[src/rtl/vga_fb_arbiter_if.sv]
// GPU write port of the framebuffer arbiter: valid/ready pixel writes plus
// the "everything committed" status flag.
interface vga_fb_arbiter_if #(
    parameter int ADDR_W = 12,
    parameter int DATA_W = 8
);
    logic              wr_valid;
    logic              wr_ready;
    logic [ADDR_W-1:0] wr_addr;
    logic [DATA_W-1:0] wr_data;
    logic              wq_empty;

    // GPU side: issues writes, watches back-pressure and drain status.
    modport master (
        output wr_valid, wr_addr, wr_data,
        input  wr_ready, wq_empty
    );

    // Arbiter side: accepts writes into its queue.
    modport slave (
        input  wr_valid, wr_addr, wr_data,
        output wr_ready, wq_empty
    );
endinterface

[src/rtl/vga_fb_arbiter.sv]
// vga_fb_arbiter: shares one single-port framebuffer RAM between VGA scanout
// reads and GPU pixel writes. Scanout reads always win the RAM slot; GPU
// writes wait in a small FIFO and commit in order whenever no read is due.
// Sync/blank are delayed two cycles so they line up with the fetched colour.
module vga_fb_arbiter #(
    parameter int FB_W   = 128,
    parameter int FB_H   = 32,
    parameter int ADDR_W = 12,
    parameter int DATA_W = 8,
    parameter int DEPTH  = 4
) (
    input  logic              clk,
    input  logic              rst_n,
    input  logic [9:0]        pos_x,
    input  logic [9:0]        pos_y,
    input  logic              blank_n,
    input  logic              h_sync,
    input  logic              v_sync,
    output logic              hs_out,
    output logic              vs_out,
    output logic              blank_n_out,
    output logic [DATA_W-1:0] pix_color,
    vga_fb_arbiter_if.slave   wr,
    output logic              ram_en,
    output logic              ram_we,
    output logic [ADDR_W-1:0] ram_addr,
    output logic [DATA_W-1:0] ram_wdata,
    input  logic [DATA_W-1:0] ram_rdata
);
    localparam int XW = $clog2(FB_W);
    localparam int YW = $clog2(FB_H);
    localparam int PW = $clog2(DEPTH);

    // Pointers carry one extra wrap bit: equal means empty, differing only
    // in the wrap bit means full.
    localparam logic [PW:0] PTR_ONE = (PW+1)'(1);
    localparam logic [PW:0] PTR_MSB = (PW+1)'(DEPTH);

    typedef enum logic [1:0] {
        SLOT_IDLE,
        SLOT_READ,
        SLOT_WRITE
    } slot_e;

    // ------------------------------------------------------------------
    // Write queue
    // ------------------------------------------------------------------
    logic [ADDR_W-1:0] q_addr [DEPTH];
    logic [DATA_W-1:0] q_data [DEPTH];
    logic [PW:0]       wptr;
    logic [PW:0]       rptr;
    logic              empty;
    logic              full;
    logic              push;
    logic              pop;
    slot_e             slot;

    assign empty       = (wptr == rptr);
    assign full        = ((wptr ^ rptr) == PTR_MSB);
    assign wr.wr_ready = rst_n & ~full;
    assign wr.wq_empty = empty;
    assign push        = wr.wr_valid & wr.wr_ready;
    assign pop         = (slot == SLOT_WRITE);

    // Queue pointers: advance on push/pop, cleared by reset.
    // NOTE: clocked state uses non-blocking assignments so every register
    // samples pre-edge values, independent of block ordering.
    always_ff @(posedge clk or negedge rst_n) begin
        if (!rst_n) begin
            wptr <= '0;
            rptr <= '0;
        end else begin
            if (push) wptr <= wptr + PTR_ONE;
            if (pop)  rptr <= rptr + PTR_ONE;
        end
    end

    // Queue storage: capture the accepted {addr, data} at the write pointer.
    // NOTE: the storage array is deliberately not reset; an entry is only
    // read after it has been pushed, so the pointers alone define validity.
    always_ff @(posedge clk) begin
        if (push) begin
            q_addr[wptr[PW-1:0]] <= wr.wr_addr;
            q_data[wptr[PW-1:0]] <= wr.wr_data;
        end
    end

    // ------------------------------------------------------------------
    // Scanout fetch address and read request
    // ------------------------------------------------------------------
    logic [ADDR_W-1:0] fa;
    logic              in_range;
    logic              read_req;
    logic [ADDR_W-1:0] last_addr;
    logic              last_vld;

    // FB_W is a power of two, so y*FB_W + x is a plain concatenation.
    assign fa       = ADDR_W'({pos_y[YW-1:0], pos_x[XW-1:0]});
    assign in_range = (pos_x < 10'(FB_W)) && (pos_y < 10'(FB_H));
    assign read_req = blank_n & in_range & (~last_vld | (fa != last_addr));

    // Remember the last fetched address so a held pixel is read only once;
    // blanking forgets it so each line's first pixel is refetched.
    always_ff @(posedge clk or negedge rst_n) begin
        if (!rst_n) begin
            last_vld  <= 1'b0;
            last_addr <= '0;
        end else if (read_req) begin
            last_vld  <= 1'b1;
            last_addr <= fa;
        end else if (!blank_n) begin
            last_vld  <= 1'b0;
        end
    end

    // ------------------------------------------------------------------
    // Slot arbitration: read beats write, otherwise idle
    // ------------------------------------------------------------------
    // Pick this cycle's RAM slot and drive the RAM port from it.
    // NOTE: every output of this block is given a default first, so no path
    // leaves one unassigned and no latch is inferred.
    always_comb begin
        slot      = SLOT_IDLE;
        ram_en    = 1'b0;
        ram_we    = 1'b0;
        ram_addr  = fa;
        ram_wdata = q_data[rptr[PW-1:0]];
        if (rst_n) begin
            if (read_req)    slot = SLOT_READ;
            else if (!empty) slot = SLOT_WRITE;
        end
        case (slot)
            SLOT_READ: begin
                ram_en = 1'b1;
            end
            SLOT_WRITE: begin
                ram_en   = 1'b1;
                ram_we   = 1'b1;
                ram_addr = q_addr[rptr[PW-1:0]];
            end
            default: ;
        endcase
    end

    // ------------------------------------------------------------------
    // Pixel / sync pipeline
    // ------------------------------------------------------------------
    logic rd_issued;
    logic blank_d1;
    logic in_range_d1;
    logic hs_d1;
    logic vs_d1;

    // Stage 1: note whether a read went out and delay the video controls.
    always_ff @(posedge clk or negedge rst_n) begin
        if (!rst_n) begin
            rd_issued   <= 1'b0;
            blank_d1    <= 1'b0;
            in_range_d1 <= 1'b0;
            hs_d1       <= 1'b0;
            vs_d1       <= 1'b0;
        end else begin
            rd_issued   <= (slot == SLOT_READ);
            blank_d1    <= blank_n;
            in_range_d1 <= in_range;
            hs_d1       <= h_sync;
            vs_d1       <= v_sync;
        end
    end

    // Stage 2: capture fetched colour (hold between fetches, black outside
    // active in-range video) alongside the twice-delayed controls.
    always_ff @(posedge clk or negedge rst_n) begin
        if (!rst_n) begin
            pix_color   <= '0;
            blank_n_out <= 1'b0;
            hs_out      <= 1'b0;
            vs_out      <= 1'b0;
        end else begin
            blank_n_out <= blank_d1;
            hs_out      <= hs_d1;
            vs_out      <= vs_d1;
            if (!blank_d1 || !in_range_d1) pix_color <= '0;
            else if (rd_issued)            pix_color <= ram_rdata;
        end
    end
endmodule
[src/flat_wrapper.sv]
// flat-port wrapper written by rule: the top's interface ports become plain ports
module vga_fb_arbiter_flat 
#(
    parameter int FB_W   = 128,
    parameter int FB_H   = 32,
    parameter int ADDR_W = 12,
    parameter int DATA_W = 8,
    parameter int DEPTH  = 4
)
  (clk, rst_n, pos_x, pos_y, blank_n, h_sync, v_sync, hs_out, vs_out, blank_n_out, pix_color, ram_en, ram_we, ram_addr, ram_wdata, ram_rdata, wr_wr_valid, wr_wr_addr, wr_wr_data, wr_wr_ready, wr_wq_empty);
  vga_fb_arbiter_if #(.ADDR_W(ADDR_W), .DATA_W(DATA_W)) wr_i ();
  input  logic clk;
  input  logic rst_n;
  input  logic [9:0] pos_x;
  input  logic [9:0] pos_y;
  input  logic blank_n;
  input  logic h_sync;
  input  logic v_sync;
  output logic hs_out;
  output logic vs_out;
  output logic blank_n_out;
  output logic [DATA_W-1:0] pix_color;
  output logic ram_en;
  output logic ram_we;
  output logic [ADDR_W-1:0] ram_addr;
  output logic [DATA_W-1:0] ram_wdata;
  input  logic [DATA_W-1:0] ram_rdata;
  input wire logic [$bits(wr_i.wr_valid)-1:0] wr_wr_valid;
  input wire logic [$bits(wr_i.wr_addr)-1:0] wr_wr_addr;
  input wire logic [$bits(wr_i.wr_data)-1:0] wr_wr_data;
  output wire logic [$bits(wr_i.wr_ready)-1:0] wr_wr_ready;
  output wire logic [$bits(wr_i.wq_empty)-1:0] wr_wq_empty;
  assign wr_i.wr_valid = wr_wr_valid;
  assign wr_i.wr_addr = wr_wr_addr;
  assign wr_i.wr_data = wr_wr_data;
  assign wr_wr_ready = wr_i.wr_ready;
  assign wr_wq_empty = wr_i.wq_empty;
  vga_fb_arbiter #(.FB_W(FB_W), .FB_H(FB_H), .ADDR_W(ADDR_W), .DATA_W(DATA_W), .DEPTH(DEPTH)) u_core (.clk(clk), .rst_n(rst_n), .pos_x(pos_x), .pos_y(pos_y), .blank_n(blank_n), .h_sync(h_sync), .v_sync(v_sync), .hs_out(hs_out), .vs_out(vs_out), .blank_n_out(blank_n_out), .pix_color(pix_color), .wr(wr_i), .ram_en(ram_en), .ram_we(ram_we), .ram_addr(ram_addr), .ram_wdata(ram_wdata), .ram_rdata(ram_rdata));
endmodule
[config.mk]
export PLATFORM = ihp-sg13g2
export DESIGN_NAME = vga_fb_arbiter_flat
export DESIGN_NICKNAME = d
export VERILOG_FILES = /design/src/rtl/vga_fb_arbiter_if.sv /design/src/rtl/vga_fb_arbiter.sv /design/src/flat_wrapper.sv
export SDC_FILE = /design/constraint.sdc
export NUM_CORES = 1
export LEC_CHECK = 0
export BUFFER_PORTS_ARGS = -buffer_cell sg13g2_buf_2
export CAP_MARGIN = 40
export CORE_ASPECT_RATIO = 1.1
export CORE_MARGIN = 25
export CORE_UTILIZATION = 50
export DETAILED_ROUTE_END_ITERATION = 8
export PLACE_DENSITY = 0.73
export RECOVER_POWER = 25
export SLEW_MARGIN = 0
export SYNTH_ARGS = -nofsm -noshare
export SYNTH_HDL_FRONTEND = slang
export SYNTH_SLANG_ARGS = --single-unit
[constraint.sdc]
create_clock -name clk -period 1.6 [get_ports clk]
set_clock_uncertainty 0.1 [all_clocks]
set_input_delay 0.16 -clock clk [delete_from_list [all_inputs] [get_ports clk]]
set_output_delay 0.16 -clock clk [all_outputs]
set_load 0.01 [all_outputs]
* Word level (Yosys, flattened, before mapping) *
Memory sizes are Yosys's and may differ from the RTL's.
Index checks and enable logic that the tools add are counted.

storage, ports and cells
  bits in registers = 35
  bits in writable memories = 80
  memories = 2

memory list
  memory         depth  bits a word  rd ports  clocked after memory_dff  write ports  line                  source
  u_core.q_addr  4      12           1         0                         1            vga_fb_arbiter.sv:48  logic [ADDR_W-1:0] q_addr [DEPTH];
  u_core.q_data  4      8            1         0                         1            vga_fb_arbiter.sv:49  logic [DATA_W-1:0] q_data [DEPTH];

cells by class
  equal/unequal tests = 6
  bitwise logic cells = 8
  magnitude comparators = 2
  reduce and logical (&&, ||, !) cells = 6
  $add $sub $neg = 2
  multiplexer cells = 12

operator list
  operator                                                                 number
  8-bit 2-to-1 mux                                                         2
  12-bit 2-to-1 mux                                                        1
  12-bit inequality test                                                   1
  10-bit by 6-bit < comparator with 1-bit output, second input constant    1
  10-bit by 8-bit < comparator with 1-bit output, second input constant    1
  3-bit by 1-bit adder with 3-bit output, second input constant            2
  1-bit 2-to-1 mux                                                         6
  2-bit 2-to-1 mux                                                         3
  1-bit bitwise AND                                                        4
  3-bit == test                                                            1
  3-bit == test, second input constant                                     1
  3-bit bitwise XOR                                                        1
  2-bit by 1-bit == test with 1-bit output, second input constant          1
  2-bit == test, second input constant                                     1
  1-bit logical NOT                                                        2
  2-bit by 1-bit inequality test with 1-bit output, second input constant  1
  1-bit NOT                                                                2
  2-bit nonzero test                                                       1
  2-bit OR reduction                                                       1
  1-bit logical AND                                                        1
  1-bit logical OR                                                         1
  1-bit OR                                                                 1

* Longest topological paths before layout *
Gate-level depths: netlist of the first run.

  depth after elaboration = 9
  depth in mapped cells = 9
  mapped depth without buffers = 5

* Worst setup path before layout of the first run *
No wires, ideal clock.

  kind = reg-to-output
  start = register u_core.rptr[0]
  end = output port ram_addr[10]
  data arrival time = 1092 ps
  path buffers = 4
  slack = 248 ps
  cell stages (with the launch flop) = 10
  required time = 1340 ps
  path through = dfrbpq_1 -> buf_16 -> xnor2_1 -> nand3b_1 -> buf_2 -> and2_1 -> o21ai_1 -> buf_4 -> buf_16 -> mux2_1

between the ends
  cells in the longest elaborated chain, start to end = 6

ends and longest elaborated chain
  element                 line                   source
  start, declared         vga_fb_arbiter.sv:51   logic [PW:0] rptr;
  start signal, assigned  vga_fb_arbiter.sv:74   if (pop) rptr <= rptr + PTR_ONE;
  3-bit == test           vga_fb_arbiter.sv:58   assign empty = (wptr == rptr);
  2-bit 2-to-1 mux        vga_fb_arbiter.sv:130  else if (!empty) slot = SLOT_WRITE;
  2-bit 2-to-1 mux        vga_fb_arbiter.sv:129  if (read_req) slot = SLOT_READ;
  2-bit 2-to-1 mux        vga_fb_arbiter.sv:128  if (rst_n) begin
  2-bit == test           vga_fb_arbiter.sv:132  case (slot)
  12-bit 2-to-1 mux *     vga_fb_arbiter.sv:132
  end, declared           flat_wrapper.sv:25     output logic [ADDR_W-1:0] ram_addr;

Every way passes the cells marked *; elsewhere a longest branch is shown, timed or not.

* Worst setup path after layout of the first run *
  start = register u_core.last_addr[3]
  end = output port ram_addr[0]

between the ends
  cells in the longest elaborated chain, start to end = 7

ends and longest elaborated chain
  element                 line                   source
  start, declared         vga_fb_arbiter.sv:94   logic [ADDR_W-1:0] last_addr;
  start signal, assigned  vga_fb_arbiter.sv:107  last_addr <= '0;
  start signal, assigned  vga_fb_arbiter.sv:110  last_addr <= fa;
  12-bit inequality test  vga_fb_arbiter.sv:100  assign read_req = blank_n & in_range & (~last_vld | (fa != last_addr));
  1-bit OR                vga_fb_arbiter.sv:100
  1-bit bitwise AND       vga_fb_arbiter.sv:100
  2-bit 2-to-1 mux        vga_fb_arbiter.sv:129
  2-bit 2-to-1 mux        vga_fb_arbiter.sv:128
  2-bit == test           vga_fb_arbiter.sv:132
  12-bit 2-to-1 mux       vga_fb_arbiter.sv:132

No other way between the ends.

==> results of run 1 <==
cell usage in the layout, fill, tap and decap left out, drive strengths merged:
| cell type | instances |
|---|---|
| buf | 190 |
| dfrbpq | 115 |
| mux2 | 105 |
| tiehi | 80 |
| dlygate4sd3 | 46 |
| inv | 20 |
| mux4 | 20 |
| xnor2 | 17 |
| nand2 | 15 |
| nand2b | 11 |
| a21oi | 10 |
| nand4 | 7 |
| nand3 | 5 |
| o21ai | 3 |
| nor3 | 3 |
| nor4 | 3 |
| and2 | 3 |
| nor2 | 3 |
| nand3b | 2 |
| xor2 | 1 |
| and3 | 1 |
| and4 | 1 |
how the worst max path moves through the flow:
| stage | cells after the start | to | slack, ps | startpoint |
|---|---|---|---|---|
| after global placement | 7 | u_core.q_addr[2][7] | 110 | u_core.wptr[0] |
| after floorplan | 9 | ram_addr[10] | 250 | u_core.rptr[0] |
| after detailed placement | 7 | u_core.q_addr[2][7] | 80 | u_core.wptr[0] |
| after global routing | 7 | ram_addr[0] | -250 | u_core.last_addr[3] |
| final | 7 | ram_addr[0] | -150 | u_core.last_addr[3] |
| after CTS | 7 | ram_addr[0] | -140 | u_core.wptr[0] |
power groups by stage:
| stage | Combinational (mW) | Clock (mW) | Sequential (mW) |
|---|---|---|---|
| CTS | 3.08 | 4.15 | 5.78 |
| global route | 3.40 | 4.31 | 5.85 |
| detailed placement | 2.86 | 0 | 5.81 |
| finish | 3.17 | 4.13 | 5.77 |
| floorplan | 2.22 | 0 | 5.64 |
| global placement | 2.81 | 0 | 5.77 |
repair_timing:
item / CTS / global route
endpoints found under the hold margin: 106 / 0
hold buffers: 46 / 0
setup endpoints to repair: 22 / 54
pin swaps: 8 / 5
setup buffers: 17 / 4
resized for setup: 18 / 13
routing by layer:
layer,GRT usage [%],vias up,share of wire (%)
Metal1,-,1919,-
Metal2,18.5,1730,55
Metal3,11.4,61,43
Metal4,0.0991,6,1.6
Metal5,0,-,0.30
cell type report:
class,count,area (µm²),share of cell area [%]
inverters,7,38.1,0.280
clock buffers,49,1500,11.0
repair buffers,187,2190,16.1
tie cells,80,581,4.26
clock inverters,13,70.8,0.519
multi-input cells,210,3600,26.4
flip-flops and latches,115,5650,41.4
flip-flops by register name, indices dropped and copies added (netlist names):
| signal | count |
|---|---|
| u_core.last_addr | 12 |
| u_core.pix_color | 8 |
| u_core.q_data | 32 |
| u_core.rd_issued | 1 |
| u_core.wptr | 3 |
| u_core.in_range_d1 | 1 |
| u_core.blank_d1 | 1 |
| u_core.rptr | 3 |
| u_core.vs_d1 | 1 |
| u_core.last_vld | 1 |
| u_core.q_addr | 48 |
| u_core.hs_d1 | 1 |
| u_core.blank_n_out | 1 |
| u_core.hs_out | 1 |
| u_core.vs_out | 1 |
per-stage QoR:
step / setup TNS [ps] / setup WS, ps / utilization, % / power (mW)
detailed placement: 0 / 76.9 / 58.2 / 8.67
CTS: -1590 / -137 / 71.5 / 13.0
global route: -3150 / -250 / 71.9 / 13.6
floorplan: 0 / 248 / - / 7.86
finish: -1650 / -149 / 71.9 / 13.1
global placement: 0 / 109 / 58.2 / 8.58
worst min-delay path, delay by kind of cell:
kind	cells	cell delay, ps
compound gates	1	80
simple gates	2	150
buf+inv	2	80
cells by family after synthesis:
family	after synthesis	share of synthesized area, %
XOR/XNOR	18	2.70
other	1	0.0750
multiplexers	125	27.7
AND/OR/NAND/NOR	54	5.27
AO/OA/AOI/OAI	13	1.22
buffers and inverters	34	4.82
flip-flops	115	58.2
==> qor.yml, run 1 <==
place:
  dp_hpwl_mm: 13.0
  io_buffers: 88
  place.gp.congestion: 0.579
  place_area_um2: 11000
  dp.cells: 537
floorplanning:
  fp.dieArea_um2: 35800
  io_pins: 89
  core_area_um2: 19000
  tapCellCount: 0
  rows: 38
  die_y_um: 196
  initial_utilization_pct: 51.0
  die_w_um: 183
route:
  dr.pass1.iters: 4
  dr_wl_metal4_um: 312
  routedWlPerCell_um: 28.9
  metal3_length_mm: 8.22
  wl_mm: 19.1
  drt-initial-drc-count: 154
  drc: 0
  postRouteAntennaNets: 0
  routed_via_density: 5.62
  vias: 3716
  metal2Wirelength_mm: 10.5
cts:
  clock-sinks: 115
  cts_tree: "built"
  clk_pin_slew_ps: 20
  clk_latency_ps: 360
  htreeDepth: 5
  cts_root_buf: "buf_8"
  cts_buffers: 49
  cts_buffer_depth: 3
run_status:
  status: "complete, but fails checks"
  violations: "fanout limit, setup timing"
logic_synthesis:
  synth_top_cell_by_area: "dfrbpq_1"
  ys_warn_count: 1
  synth_top_cell_area_share_pct: 58.2
  synth_area_um2: 9670
  synth-main-ff-cell: "dfrbpq_1"
  ys_seq_elements: 115
  synth_most_common_cell: "dfrbpq_1"
  syn_area_per_cell_um2: 26.9
  synth_cells: 360
  seq_area_frac_synth_pct: 58.2
  synth.area.top_cells: "dfrbpq_1 58%, mux2_1 19%, mux4_1 7.9%"
  synth_cell_types: 29
  ys_top_cells_by_count: "115 x dfrbpq_1, 99 x mux2_1, 20 x mux4_1"
power:
  ir_worst_vdd_v: 0.0114
  p_leak_nw: 471
  power.internal_mw: 10.3
  switching_share_pct: 20.8
  combPwrFrac_pct: 24.3
  netSwitchingPower_mw: 2.72
  power.density_nw_per_um2: 959
  clkPwrFrac_pct: 31.6
  seqPwrFrac_pct: 44.2
worst_setup_path:
  crit_path_end_kind: "output pin"
  max_stage_delay_ps: 190
  crit_path_max_fanout: 6
  slowest_stage: "dfrbpq_2"
  crit_family: "simple AND/OR/NAND/NOR gates"
  r2r-start: "u_core.last_addr[3]"
  path_buf_inv: 2
  cp-start-kind: "flip-flop"
  rr_worst_depth: 9
  path_class: "reg -> out"
  worst-r2r-setup-slack_ps: 80
  cp.arrival_ps: 1490
  critPathRequiredTime_ps: 1340
  r2r-end: "u_core.last_addr[1]"
  cp_cell_sequence: "xnor2_1 > nand4_1 > nor4_2 > o21ai_1 > buf_2 > mux2_2 > buf_8"
global_route:
  antenna_found_initial: 0
  grt_util_all_layers_pct: 7.30
  grt_first_pass_wirelength_mm: 29.4
  grt_max_degree: 17
  grt_pass1_vias: 4121
  overflow: 0
timing:
  post-route-min-period_ps: 1750
  timing.hold.ws_ps: 52.9
  hold_violations: 0
  rsz0062_at_grt: "yes"
  slew_viol_final: 0
  post-route-worst-setup-slack_ps: -149
  setup_viol: 14
  fanout_violations: 1
  max-slew-margin-rel_pct: 88.2
  fmax_ghz: 0.572
  tightest_slew_ps: 297
  period_share_pct: 109
hold_path:
  hold_end: "u_core.last_vld"
  worstHoldStart: "pos_x[9]"
  whs_path_depth: 5
  hp-class: "in -> reg"
flow_run:
  maxCapViolations: 0
cells_and_area:
  syn_to_final_growth_pct: 40.8
  num_antenna_cells: 0
  design_area_um2: 13600
  n_fill_cell: 751
  fin_nets: 704
  instances_no_fill: 661
  drive_gt1_share_pct: 25.3
(Power assumes the default switching activity.)
==> run 2: changes to the inputs <==
CORE_UTILIZATION = 56   (was 50)
PLACE_DENSITY = 0.8   (was 0.73)
SLEW_MARGIN = 20   (was 0)
==> run 2 against run 1 <==
The flow still finishes with violations (fanout limit, setup timing). Setup slack got worse by 71 ps. Flip-flop and latch count unchanged. Worst hold slack better by 8.7 ps. Combinational power down 3%. Routed wire length decreased by 5.8%. Clock power is 42% lower. Critical path depth unchanged. Via count fell by 2.4%. Largest cell class unchanged.
==> qor.yml, run 2 (synthesized netlist as in run 1, its figures left out) <==
flow_run:
  maxCapViolations: 0  # unchanged
place:
  place.gp.congestion: 0.572  # -1.2%
  post-place-ws_ps: 60.6  # -16.3 ps
  dp_hpwl_mm: 12.7  # -2.6%
  place_area_um2: 11000  # -0.54%
  dp.cells: 542  # +0.93%
  io_buffers: 88  # unchanged
cells_and_area:
  drive_gt1_share_pct: 26.1  # +0.86 points
  num_antenna_cells: 0  # unchanged
  n_fill_cell: 634  # -16%
  design_area_um2: 12900  # -5.3%
  final_common_cell: "dfrbpq_1"
  largest_register_ffs: 48  # unchanged
  final_util_pct: 76.0  # +4.1 points
  final_cell_mix: "106 x dfrbpq_1, 99 x mux2_1, 94 x buf_2"
  syn_to_final_growth_pct: 33.3
  fin_nets: 709  # +0.71%
  instances_no_fill: 666  # +0.76%
power:
  ir_worst_vdd_v: 0.0163  # +43%
  power.total_mw: 11.2  # -14%
  power.density_nw_per_um2: 868  # -9.5%
  p_leak_nw: 369  # -22%
timing:
  post-route-worst-setup-slack_ps: -220  # -71.1 ps
  slew_viol_final: 0  # unchanged
  setup_viol: 14  # unchanged
  period_share_pct: 114  # +4.4 points
  hold_violations: 0  # unchanged
  rsz0062_at_grt: "yes"
  fmax_ghz: 0.549  # -3.9%
  fanout_violations: 1  # unchanged
  post-route-min-period_ps: 1820  # +71.1 ps
  tightest_slew_ps: 230  # -67.2 ps
  max-slew-margin-rel_pct: 90.8  # +2.7 points
  timing.hold.ws_ps: 61.6  # +8.67 ps
  fin_setup_tns_ps: -2580  # -935 ps
cts:
  cts_root_buf: "buf_4"
  clk_pin_slew_ps: 40  # +20 ps
  cts_buffers: 49  # unchanged
  clock-sinks: 115  # unchanged
  cts_buffer_depth: 3  # unchanged
  cts_tree: "built"
  clk_latency_ps: 430  # +70 ps
  htreeDepth: 5  # unchanged
worst_setup_path:
  path_class: "reg -> out"
  r2r-start: "u_core.last_addr[8]"
  cp-start-kind: "flip-flop"
  crit_path_end_kind: "output pin"
  crit_path_max_fanout: 5  # -1
  startpoint: "u_core.last_addr[8]"
  cp.arrival_ps: 1560  # +70 ps
  critPathRequiredTime_ps: 1340  # about the same
hold_path:
  hp-class: "in -> reg"
  worstHoldStart: "pos_x[9]"
floorplanning:
  initial_utilization_pct: 57.0  # +5.9 points
  core_area_um2: 17000  # -10%
  die_y_um: 188  # -4.1%
  die_w_um: 175  # -4.0%
  io_pins: 89  # unchanged
  rows: 36  # -5.3%
  fp.dieArea_um2: 32900  # -7.9%
  tapCellCount: 0  # unchanged
route:
  vias: 3627  # -2.4%
  drc: 0  # unchanged
  dr.pass1.iters: 4  # unchanged
  routedWlPerCell_um: 27.0  # -6.5%
  drt-initial-drc-count: 173  # +12%
  postRouteAntennaNets: 0  # unchanged
  routed_via_density: 5.45  # -3.1%
  wl_mm: 18.0  # -5.8%
global_route:
  grt_max_degree: 17  # unchanged
  overflow: 0  # unchanged
  grt_first_pass_wirelength_mm: 27.8  # -5.5%
  grt_pass1_vias: 4014  # -2.6%
  antenna_found_initial: 0  # unchanged
  grt_util_all_layers_pct: 7.37  # +0.062 points
run_status:
  violations: "fanout limit, setup timing"
  status: "complete, but fails checks"
-- run 2: per-layer routing --
layer	vias up	global-route usage [%]	wire length, µm
Metal3	49	12.0	8070
Metal4	2	0.120	214
Metal1	1931	-	-
Metal2	1645	18.0	9720
Metal5	-	0	0
-- run 2: final cells by class --
| type | count | area [µm²] | area share [%] |
|---|---|---|---|
| multi-input combinational | 210 | 3590 | 27.8 |
| clock inverter | 13 | 70.8 | 0.549 |
| inverter | 7 | 38.1 | 0.295 |
| tie | 80 | 581 | 4.50 |
| timing repair buffer | 192 | 2120 | 16.4 |
| clock buffer | 49 | 856 | 6.64 |
| sequential | 115 | 5650 | 43.8 |
-- run 2: where the power goes --
| part | internal (mW) | switching [mW] | total, mW |
|---|---|---|---|
| combinational | 1.92 | 1.14 | 3.07 |
| clock | 1.51 | 0.882 | 2.39 |
| sequential | 5.38 | 0.362 | 5.74 |
-- run 2: final timing paths --
| kind | to | slack (ps) | cells past startpoint |
|---|---|---|---|
| setup / recovery | ram_addr[0] | -220 | 7 |
| hold / removal | u_core.last_vld | 60 | 6 |
| setup reg to reg | u_core.last_addr[1] | 130 | 7 |
| hold reg to reg | u_core.vs_out | 100 | 0 |
| max in group asynchronous | u_core.vs_d1 | 630 | 5 |
| min in group asynchronous | u_core.rptr[0] | 80 | 2 |
-- run 2: timing repair --
| item | 4_1_cts | 5_1_grt |
|---|---|---|
| endpoints found under the hold margin | 108 | 0 |
| hold buffers | 47 | 0 |
| setup buffers | 11 | 4 |
| pin swaps | 8 | 4 |
| gates resized for setup | 20 | 6 |
| setup endpoints to repair | 22 | 65 |
-- run 2: critical path, cell delays in order (launching register included) --
cell and delay [ps]:
dfrbpq_1 200, xnor2_1 100, nand4_1 160, nor4_2 150, o21ai_1 140, buf_2 150
mux2_2 170, buf_8 80
==> run 3: changes to the inputs <==
CELL_PAD_IN_SITES_DETAIL_PLACEMENT = 1   (was unset)
CELL_PAD_IN_SITES_GLOBAL_PLACEMENT = 2   (was unset)
CORE_UTILIZATION = 45   (was 56)
PLACE_DENSITY = 0.85   (was 0.8)
clock period = 2.2 ns   (was 1.6 ns; I/O delays follow)
==> run 3 against run 2 <==
The run ends with fanout limit unresolved. Register-to-register slack better by 240 ps. Global-route usage down 0.61 points. Clock-buffer cell count unchanged. First-iteration DRC count down 21%. Utilization down 13 points. Routed wire length up 5.9%. Critical path type is now in -> out.
==> qor.yml, run 3 (synthesized netlist as in run 1, its figures left out) <==
worst_setup_path:
  startpoint: "pos_y[0]"
  critPathRequiredTime_ps: 1880  # +540 ps
  r2r-end: "u_core.q_data[2][4]"
  cp.arrival_ps: 1720  # +160 ps
  cp-start-kind: "primary input"
  rr_worst_depth: 6  # -1
  path_class: "in -> out"
  crit_path_end_kind: "output pin"
  crit_path_end: "ram_addr[6]"
  worst-r2r-setup-slack_ps: 370  # +240 ps
  crit_path_max_fanout: 8  # +3
  r2r-start: "u_core.rptr[0]"
hold_path:
  hp-class: "in -> reg"
  worstHoldStart: "wr_wr_valid"
run_status:
  violations: "fanout limit"
  status: "complete, but fails checks"
floorplanning:
  tapCellCount: 0  # unchanged
  die_y_um: 204  # +8.5%
  initial_utilization_pct: 46.0  # -11 points
  fp.dieArea_um2: 38700  # +17%
  die_w_um: 190  # +8.3%
  rows: 40  # +11%
  core_area_um2: 21000  # +24%
  io_pins: 89  # unchanged
place:
  post-place-ws_ps: 254  # +194 ps
  dp_hpwl_mm: 13.7  # +8.2%
  place.gp.congestion: 0.564  # -1.4%
  io_buffers: 88  # unchanged
  dp.cells: 530  # -2.2%
  place_area_um2: 10900  # -0.89%
route:
  vias: 3472  # -4.3%
  drc: 0  # unchanged
  postRouteAntennaNets: 0  # unchanged
  highest-signal-layer: "Metal4"
  dr_wl_metal4_um: 69  # -68%
  routedWlPerCell_um: 29.7  # +10%
  metal3_length_mm: 8.49  # +5.2%
  wl_mm: 19.1  # +5.9%
  routed_via_density: 5.42  # -0.54%
  metal2Wirelength_mm: 10.5  # +8.0%
  dr.pass1.iters: 4  # unchanged
  drt-initial-drc-count: 137  # -21%
cts:
  clock-sinks: 115  # unchanged
  cts_tree: "built"
  cts_buffer_depth: 3  # unchanged
  clk_pin_slew_ps: 20  # -20 ps
  clk_latency_ps: 360  # -70 ps
  cts_root_buf: "buf_8"
  htreeDepth: 5  # unchanged
  cts_buffers: 49  # unchanged
cells_and_area:
  final_common_cell: "dfrbpq_1"
  instances_no_fill: 641  # -3.8%
  fin_nets: 684  # -3.5%
  largest_register_ffs: 48  # unchanged
  num_antenna_cells: 0  # unchanged
  design_area_um2: 13200  # +2.4%
  final_cell_mix: "114 x dfrbpq_1, 99 x mux2_1, 87 x buf_2"
  drive_gt1_share_pct: 23.2  # -2.9 points
  syn_to_final_growth_pct: 36.6
timing:
  rsz0062_at_grt: "no"
  setup_viol: 0  # -14
  tightest_slew_ps: 498  # +268 ps
  post-route-min-period_ps: 2040
  fanout_violations: 1  # unchanged
  hold_violations: 0  # unchanged
  max-slew-margin-rel_pct: 80.1  # -11 points
  fin_setup_tns_ps: 0  # +2580 ps
  fmax_ghz: 0.489
  post-route-worst-setup-slack_ps: 157  # +377 ps
  slew_viol_final: 0  # unchanged
  period_share_pct: 92.9
global_route:
  grt_pass1_vias: 4028  # +0.35%
  grt_util_all_layers_pct: 6.76  # -0.61 points
  antenna_found_initial: 0  # unchanged
  overflow: 0  # unchanged
  grt_max_degree: 17  # unchanged
  grt_first_pass_wirelength_mm: 29.3  # +5.5%
power:
  power.density_nw_per_um2: 705  # -19%
  power.total_mw: 9.31  # -17%
  ir_worst_vdd_v: 0.00669  # -59%
  p_leak_nw: 546  # +48%
flow_run:
  maxCapViolations: 0  # unchanged
-- run 3: changes by cell type in the layout (fill, tap and decap cells not counted), moves of 2 or more --
cell / delta
buf_1: -10
buf_16: +16
buf_2: -7
buf_4: -34
buf_8: +12
dfrbpq_1: +8
dfrbpq_2: -8
dlygate4sd3_1: -2
-- run 3: layout make-up --
class / count / area (µm²)
Sequential cell: 115 / 5640
Multi-Input combinational cell: 210 / 3570
Tie cell: 80 / 581
Timing Repair Buffer: 167 / 1820
Inverter: 7 / 38.1
Clock buffer: 49 / 1500
Clock inverter: 13 / 70.8
Fill cell: 1184 / 7830
-- run 3: worst min path at each step --
stage,cells after the start,slack [ps],to
5_1_grt,3,30,u_core.wptr[0]
6_report,3,40,u_core.wptr[0]
3_5_place_dp,0,80,u_core.hs_out
2_1_floorplan,0,80,u_core.hs_out
4_1_cts,3,20,u_core.wptr[0]
3_3_place_gp,0,80,u_core.hs_out
-- run 3: worst max-delay path, stage by stage --
cell and delay, ps:
dlygate4sd3_1 360, buf_2 90, xnor2_1 70, nand3_1 100, nor4_2 240, o21ai_1 200
buf_2 190, mux2_1 160, buf_2 90
-- run 3: per-layer routing --
| layer | up-vias | global-route usage (%) |
|---|---|---|
| Metal1 | 1876 | - |
| Metal2 | 1584 | 17.3 |
| Metal3 | 12 | 10.5 |
| Metal4 | 0 | 0 |
| Metal5 | - | 0 |
-- run 3: through the flow --
| step | utilization [%] | hold slack, ps |
|---|---|---|
| 2_1_floorplan | - | 83.6 |
| 3_3_place_gp | 51.6 | 83.7 |
| 3_5_place_dp | 51.6 | 84.8 |
| 4_1_cts | 62.6 | 22.8 |
| 5_1_grt | 62.8 | 28.4 |
| 6_report | 62.8 | 44.3 |
-- run 3: what timing repair did --
item                       in CTS  in global routing
setup endpoints to repair       9                 12
setup buffers                   0                  4
gates resized for setup         1                  0
cloned                          0                  0
hold buffers                   45                  0
pin swaps                       0                  2
hold endpoints to repair      105                  0
-- run 3: power by group --
group	switching [mW]	internal, mW
Sequential	0.297	3.92
Combinational	0.797	1.29
Clock	0.844	2.17
Total	1.94	7.37
